## src/rtl/sync_fifo_pkg.sv

```systemverilog
// Shared types, defaults and elaboration helpers for the sync_fifo_param family.
package sync_fifo_pkg;

    // Combinational status flags, grouped so they travel together.
    typedef struct packed {
        logic full;
        logic almost_full;
        logic empty;
        logic almost_empty;
    } fifo_status_t;

    localparam int DEF_WIDTH = 8;
    localparam int DEF_DEPTH = 8;

    // True when v is a power of two and at least 2.
    function automatic bit is_pow2(input int v);
        return (v >= 2) && ((v & (v - 1)) == 0);
    endfunction

endpackage

```

## src/rtl/sync_fifo_mem.sv

```systemverilog
// Storage array for sync_fifo_param: one synchronous write port and one
// asynchronous read port. Contents are deliberately not reset.
module sync_fifo_mem #(
    parameter int WIDTH = 8,
    parameter int DEPTH = 8
) (
    input  logic                     clk,
    input  logic                     we,
    input  logic [$clog2(DEPTH)-1:0] waddr,
    input  logic [WIDTH-1:0]         wdata,
    input  logic [$clog2(DEPTH)-1:0] raddr,
    output logic [WIDTH-1:0]         rdata
);

    logic [WIDTH-1:0] mem [DEPTH];

    // Store the incoming word on an accepted write.
    always_ff @(posedge clk) begin
        if (we) begin
            mem[waddr] <= wdata;
        end
    end

    assign rdata = mem[raddr];

endmodule

```

## src/rtl/sync_fifo_param.sv

```systemverilog
// Synchronous FIFO with power-of-2 depth, programmable almost-full/almost-empty
// thresholds, exact occupancy and standard (FWFT=0) or first-word-fall-through
// (FWFT=1) read mode.
// Optional build macro SYNC_FIFO_ERR_FLAGS_EN adds sticky overflow/underflow
// flags with an err_clr input.
module sync_fifo_param
    import sync_fifo_pkg::*;
#(
    parameter int WIDTH    = DEF_WIDTH,
    parameter int DEPTH    = DEF_DEPTH,
    parameter int AF_LEVEL = DEPTH - 2,
    parameter int AE_LEVEL = 2,
    parameter int FWFT     = 0
) (
    input  logic                     clk,
    input  logic                     nrst,
    input  logic                     wr_en,
    input  logic [WIDTH-1:0]         wr_data,
    input  logic                     rd_en,
    output logic [WIDTH-1:0]         rd_data,
    output logic                     rd_valid,
    output logic                     full,
    output logic                     almost_full,
    output logic                     empty,
    output logic                     almost_empty,
    output logic [$clog2(DEPTH):0]   level
`ifdef SYNC_FIFO_ERR_FLAGS_EN
    ,
    input  logic                     err_clr,
    output logic                     overflow,
    output logic                     underflow
`endif
);

    localparam int AW = $clog2(DEPTH);
    localparam logic [AW:0] AF_THR = AF_LEVEL[AW:0];
    localparam logic [AW:0] AE_THR = AE_LEVEL[AW:0];

    // Reject configurations the pointer arithmetic cannot represent.
    generate
        if (!is_pow2(DEPTH) || AF_LEVEL < 0 || AF_LEVEL > DEPTH ||
            AE_LEVEL < 0 || AE_LEVEL >= DEPTH || WIDTH < 1) begin : g_bad_cfg
            $error("sync_fifo_param: illegal DEPTH/AF_LEVEL/AE_LEVEL/WIDTH");
        end
    endgenerate

    // Handshake: wr_en is a request that is accepted on a rising edge only when
    // full is low (full acts as an inverted ready); rd_en is accepted only when
    // empty is low. A request seen against the opposing flag is dropped without
    // any state change, and both sides are judged on the flags at cycle start.
    logic [AW:0]      wptr, rptr;
    logic             wr_acc, rd_acc;
    logic [WIDTH-1:0] mem_rdata;
    fifo_status_t     status;

    assign wr_acc = wr_en && !status.full;
    assign rd_acc = rd_en && !status.empty;

    // Advance the write/read pointers on accepted operations.
    always_ff @(posedge clk) begin
        if (!nrst) begin
            wptr <= '0;
            rptr <= '0;
        end else begin
            if (wr_acc) wptr <= wptr + 1'b1;
            if (rd_acc) rptr <= rptr + 1'b1;
        end
    end

    // Occupancy and flags derived purely from the registered pointers.
    always_comb begin
        level               = wptr - rptr;
        status.empty        = (wptr == rptr);
        status.full         = (wptr[AW-1:0] == rptr[AW-1:0]) && (wptr[AW] != rptr[AW]);
        status.almost_full  = (level >= AF_THR);
        status.almost_empty = (level <= AE_THR);
    end

    assign full         = status.full;
    assign almost_full  = status.almost_full;
    assign empty        = status.empty;
    assign almost_empty = status.almost_empty;

    sync_fifo_mem #(
        .WIDTH (WIDTH),
        .DEPTH (DEPTH)
    ) u_mem (
        .clk   (clk),
        .we    (wr_acc && nrst),
        .waddr (wptr[AW-1:0]),
        .wdata (wr_data),
        .raddr (rptr[AW-1:0]),
        .rdata (mem_rdata)
    );

    generate
        if (FWFT != 0) begin : g_fwft
            // Head of queue is presented directly; rd_en acknowledges it.
            assign rd_data  = mem_rdata;
            assign rd_valid = !status.empty;
        end else begin : g_std
            logic [WIDTH-1:0] rd_data_q;
            logic             rd_valid_q;

            // Register the head word on an accepted read; valid pulses one cycle.
            always_ff @(posedge clk) begin
                if (!nrst) begin
                    rd_data_q  <= '0;
                    rd_valid_q <= 1'b0;
                end else begin
                    rd_valid_q <= rd_acc;
                    if (rd_acc) rd_data_q <= mem_rdata;
                end
            end

            assign rd_data  = rd_data_q;
            assign rd_valid = rd_valid_q;
        end
    endgenerate

`ifdef SYNC_FIFO_ERR_FLAGS_EN
    logic overflow_q, underflow_q;

    // Sticky error flags; a new error wins over a same-cycle clear.
    always_ff @(posedge clk) begin
        if (!nrst) begin
            overflow_q  <= 1'b0;
            underflow_q <= 1'b0;
        end else begin
            if (wr_en && status.full)     overflow_q <= 1'b1;
            else if (err_clr)             overflow_q <= 1'b0;
            if (rd_en && status.empty)    underflow_q <= 1'b1;
            else if (err_clr)             underflow_q <= 1'b0;
        end
    end

    assign overflow  = overflow_q;
    assign underflow = underflow_q;
`endif

endmodule

```

## config.mk

```make
export PLATFORM = asap7
export DESIGN_NAME = sync_fifo_param
export DESIGN_NICKNAME = d
export VERILOG_FILES = /design/src/rtl/sync_fifo_pkg.sv /design/src/rtl/sync_fifo_mem.sv /design/src/rtl/sync_fifo_param.sv
export SDC_FILE = /design/constraint.sdc
export NUM_CORES = 1
export LEC_CHECK = 0
export ABC_CLOCK_PERIOD_IN_PS = 460
export BUFFER_PORTS_ARGS = -buffer_cell BUFx2_ASAP7_75t_R
export CAP_MARGIN = 40
export CORE_MARGIN = 0.75
export CORE_UTILIZATION = 27
export CORNER = BC
export DETAILED_ROUTE_END_ITERATION = 12
export SETUP_SLACK_MARGIN = 15.0
export SLEW_MARGIN = 20
export SYNTH_ARGS = -nofsm -noshare
export SYNTH_HDL_FRONTEND = slang
export SYNTH_SLANG_ARGS = --single-unit
export TNS_END_PERCENT = 50
```

## constraint.sdc

```tcl
# times in ps, capacitances in fF
create_clock -name clk -period 460 [get_ports clk]
set_input_delay 92 -clock clk [delete_from_list [all_inputs] [get_ports clk]]
set_output_delay 92 -clock clk [all_outputs]
set_load 5 [all_outputs]
```

After elaboration in Yosys (flattened, before gate mapping)

Memory sizes are Yosys's and may differ from the RTL's. A register that Yosys moved wholly into a read port is not among the register bits.
Cells that the tools add are included.

Add/sub/neg operators: 3
Order comparisons: 2
Equality and inequality tests: 3
Mux-type cells: 2
Reduce and logical (&&, ||, !) cells: 7

Operator list:

| cell                  | count |
|---|---|
| $add A4 B1 Y4 const B | 2 |
| $eq A4 B4 Y1          | 1 |
| $ge A4 B3 Y1 const B  | 1 |
| $le A4 B2 Y1 const B  | 1 |
| $logic_and A1 B1 Y1   | 4 |
| $sub A4 B4 Y4         | 1 |
| $eq A3 B3 Y1          | 1 |
| $logic_not A1 Y1      | 3 |
| $mux W1               | 2 |
| $ne A1 B1 Y1          | 1 |

Bits in registers: 9
Memory bits (writable): 64
Input port bits: 12
Output and inout port bits: 17
Logic and storage cells: 21
Memories kept: 1

Memory list:

| memory    | words | bits a word | read ports | clocked after memory_dff | wr ports | RTL line            | source |
|---|---|---|---|---|---|---|---|
| u_mem.mem | 8     | 8           | 1          | 1                        | 1        | sync_fifo_mem.sv:15 | `logic [WIDTH-1:0] mem [DEPTH];` |

Depth between registers and ports, before layout

Depth in word-level cells: 7
Gate-level depth with buffers: 8
Depth with buffers taken out: 7

Hierarchy

From an unflattened synthesis, not the netlist that was laid out.

Cell total of the unflattened synthesis: 455
Area, all modules: 58.247 µm²

By module, submodules not included:

| module          | instances | cells an instance | area each (µm²) | seq. area each (µm²) |
|---|---|---|---|---|
| sync_fifo_mem   | 1         | 337               | 43.478          | 18.662 |
| sync_fifo_param | 1         | 118               | 14.770          | 4.957 |

Worst setup path before layout

Ideal clock, no wire load.

Path kind: register -> output
Start point: register rptr[0]
End point: output port almost_empty
Arrival: 294.8 ps
Data required time: 368.0 ps
Setup slack: 73.2 ps
Stages on the path, launching flop included: 8
Path buffers: 1
Cells stage by stage: DFFHQNx1 -> BUFx2 -> INVx1 -> AND2x2 -> FAx1 -> INVx1 -> FAx1 -> AOI211x1

Word-level cells in the longest chain between the ends: 2

RTL lines:

| item                   | RTL line              | source |
|---|---|---|
| from (decl)            | sync_fifo_param.sv:51 | `logic [AW:0] wptr, rptr;` |
| from (signal assigned) | sync_fifo_param.sv:66 | `if (rd_acc) rptr <= rptr + 1'b1;` |
| $sub A4 B4 Y4          | sync_fifo_param.sv:72 | `level = wptr - rptr;` |
| net level[2]           | sync_fifo_param.sv:26 | `output logic [$clog2(DEPTH):0] level` |
| $le A4 B2 Y1           | sync_fifo_param.sv:76 | `status.almost_empty = (level <= AE_THR);` |
| to (decl)              | sync_fifo_param.sv:25 | `output logic almost_empty,` |

The timed path passes the listed nets, and every way through them passes these cells.

Final worst setup path

Start point: register rptr[1]
End point: output port almost_full

Word-level cells in the longest chain between the ends: 2

RTL lines:

| item          | RTL line              | source |
|---|---|---|
| $sub A4 B4 Y4 | sync_fifo_param.sv:72 |  |
| $ge A4 B3 Y1  | sync_fifo_param.sv:75 | `status.almost_full = (level >= AF_THR);` |
| to (decl)     | sync_fifo_param.sv:23 | `output logic almost_full,` |

Every way passes these cells.

==> results.yml <==
finish:
  diodes: 0
  nets: 508
  area_delta_synth_final_pct: 7.570
  layout-drive-gt1-share: 0.2575
global_routing:
  top_usage_layer: "M2"
  grtUsageTotal: 0.05696
  first_global_vias: 3780
  gr-usage-m2: 0.1287
  grt_max_degree: 59
  grt-ovfl-total: 0
  use_m3: 0.1134
  m4_usage: 0.02307
  grt_pass1_wl_mm: 1.887
timing:
  skew_ps: 3.584
  rsz0062_at_grt: "no"
  hold_violations: 0
  max_slew.worst_pin.slew_ps: 140.2
  setup_viol: 0
  fmax_ghz: 2.569
  tns_ps: 0
  final.min_clock_period_ps: 389.2
  min_period_over_period: 0.8461
  maxSlewViolCount: 0
  slew-limit-headroom: 0.5617
worst_setup_path:
  worst-setup-path-type: "flop to primary output"
  crit_arrival_ps: 297
  crit_fanout: 53
  end_kind: "primary output"
  max_stage_delay_ps: 52
  path_delay_family: "buffers and inverters"
  start_kind: "flop"
  cp_cell_sequence: "BUFx6f > INVx1 > FAx1 > INVx1 > FAx1 > AO21x1 > BUFx2"
  crit_required_ps: 368
  critPathSlowestCell: "FAx1"
  crit_buf_inv: 4
job:
  maxCapViolations: 0
power:
  pwr-share-clk: 0.277
  leakage_nw: 40.68
  finalPower_mw: 0.7516
  internal_power_mw: 0.5404
  swShare: 0.2809
  ir_worst_vdd_uv: 3441
  seqPwrFrac: 0.470
  pwr-share-comb: 0.253
  cellPowerDensity_nw_per_um2: 11780
  p_switching_mw: 0.2111
logic_synthesis:
  seq_area_frac_synth: 0.3981
  synth_async_sr_flop_share: 0
  syn-cell-area_sq_um: 59.33
  yosysMostFrequentCell: "INVx1"
  yosys.area.top_type: "DFFHQNx1"
  synth_top_area_share: 0.3981
  synthDistinctLibCells: 30
  syn-num-nets: 504
  netlist_top_cells_count: "83 x INVx1, 81 x DFFHQNx1, 61 x AO21x1, 54 x AND3x1, 35 x NAND2x1"
  yosysWarnings: 1
  yosys-top-cells-area: "DFFHQNx1 40%, AO21x1 9.0%, AND3x1 8.0%"
  synth_flop_cell: "DFFHQNx1"
  synth_seq_cells: 81
  avgSynthCellArea_sq_um: 0.1211
  synth_cells: 490
route:
  wire_per_inst_um: 2.026
  ant_nets: 0
  firstDrtPassIters: 4
  routed_wl_mm: 1.226
  num_vias: 4085
  drt_iter0_markers: 151
  vias_per_cell: 6.752
  drc: 0
place:
  dp_hpwl_um: 899.8
  place_congestion: 0.5587
  io_buffers: 28
floorplanning:
  io_pins: 29
  core_sq_um: 215.7
  dieArea_sq_um: 266.4
  start_util: 0.2750
  rows: 54
  die_w_um: 16.32
  die_h_um: 16.32
clock_tree:
  h-tree-depth: 3
  cts_buffer_depth: 2
  clockRootBuffer: "BUFx4"
  numCtsBuffers: 9
  insertion_delay_ps: 48
  cts.sinks: 81
  cts_setup_buffers: 0
  cts.repair.resized: 0
  hold_buffers: 0
  cts_tree: "done"
  path_clk_slew_ps: 19
run_status:
  status: "completed"
hold_path:
  hold_path.class: "flop to flop"
==> power groups by stage <==
stage	registers (mW)	clock network, mW	logic (mW)
finish	0.353	0.208	0.190
global route	0.355	0.216	0.199
CTS	0.354	0.209	0.190
detailed placement	0.364	0	0.190
global placement	0.364	0	0.188
floorplan	0.359	0	0.166
==> per-stage QoR <==
step / std cells / setup WS (ps) / instance area (sq um) / util / hold slack [ps]
floorplan: 490 / 73.19 / 59.33 / - / 43.36
finish: 605 / 70.79 / 63.82 / 0.2958 / 44.94
global route: 605 / 56.66 / 63.82 / 0.2958 / 46.23
CTS: 605 / 65.80 / 63.82 / 0.2958 / 44.97
detailed placement: 591 / 120.8 / 61.72 / 0.2861 / 44.37
global placement: 591 / 125.7 / 61.72 / 0.2861 / 44.30
==> placed cells by master (no fill, tap or decap), drive strengths merged <==
master | synthesis | routed
BUF | 38 | 45
OR3 | 31 | 31
AO21 | 61 | 61
OAI21 | 1 | 1
OA211 | 34 | 34
AOI22 | 3 | 3
AND5 | 4 | 4
AND3 | 54 | 54
AO22 | 1 | 1
FA | 2 | 2
NOR2 | 5 | 5
XOR2 | 3 | 3
DFFHQN | 81 | 81
OR4 | 5 | 5
AND2 | 12 | 12
AO31 | 8 | 8
AOI21 | 1 | 1
OA21 | 17 | 17
NAND2 | 35 | 35
AOI211 | 1 | 1
INV | 86 | 86
XNOR2 | 3 | 3
AND4 | 4 | 4
==> layout make-up <==
type,count,area (sq um)
clock buffers,14,2.100
fillers,996,151.9
inverters,86,3.805
multi-input cells,285,28.78
flip-flops and latches,81,23.62
well taps,108,3.149
repair buffers,31,2.362
==> tightest hold or removal path: cells and delay by family (launching register included) <==
family / cells / cell delay (ps)
DFF: 1 / 36
AOI/OAI and AO/OA: 1 / 15
buffers and inverters: 1 / 7
==> registers in the layout, indices dropped and copies added, names as in the netlist <==
signal / flops
rd_valid: 1
rd_data: 8
rptr: 4
wptr: 4
u_mem.mem: 64
==> cells by family (layout without fill, tap and decap cells) <==
logic type	after synthesis	in the layout	share of synthesized area
adder cells (fa/ha/maj)	2	2	0.006881
AND/OR/NAND/NOR	150	150	0.2278
XOR/XNOR	6	6	0.01647
flip-flops	81	81	0.3981
buffers and inverters	124	131	0.1167
AO/OA/AOI/OAI	127	127	0.2340
==> final timing paths <==
check / start / end / slack, ps / cells after the start
setup / recovery: rptr[1]$_SDFFE_PN0P_ / almost_full / 71 / 7
hold / removal: u_mem.mem[7][6]$_DFFE_PP_ / u_mem.mem[7][6]$_DFFE_PP_ / 45 / 2
setup reg to reg: rptr[0]$_SDFFE_PN0P_ / u_mem.mem[1][3]$_DFFE_PP_ / 169 / 7
hold reg to reg: u_mem.mem[7][6]$_DFFE_PP_ / u_mem.mem[7][6]$_DFFE_PP_ / 45 / 2
==> per-layer routing <==
layer,wire [um],up-vias
M7,0,-
M6,0,0
M5,24,0
M4,114,26
M3,587,207
M2,499,2214
M1,-,1638
Power figures use the tool's default switching activity.
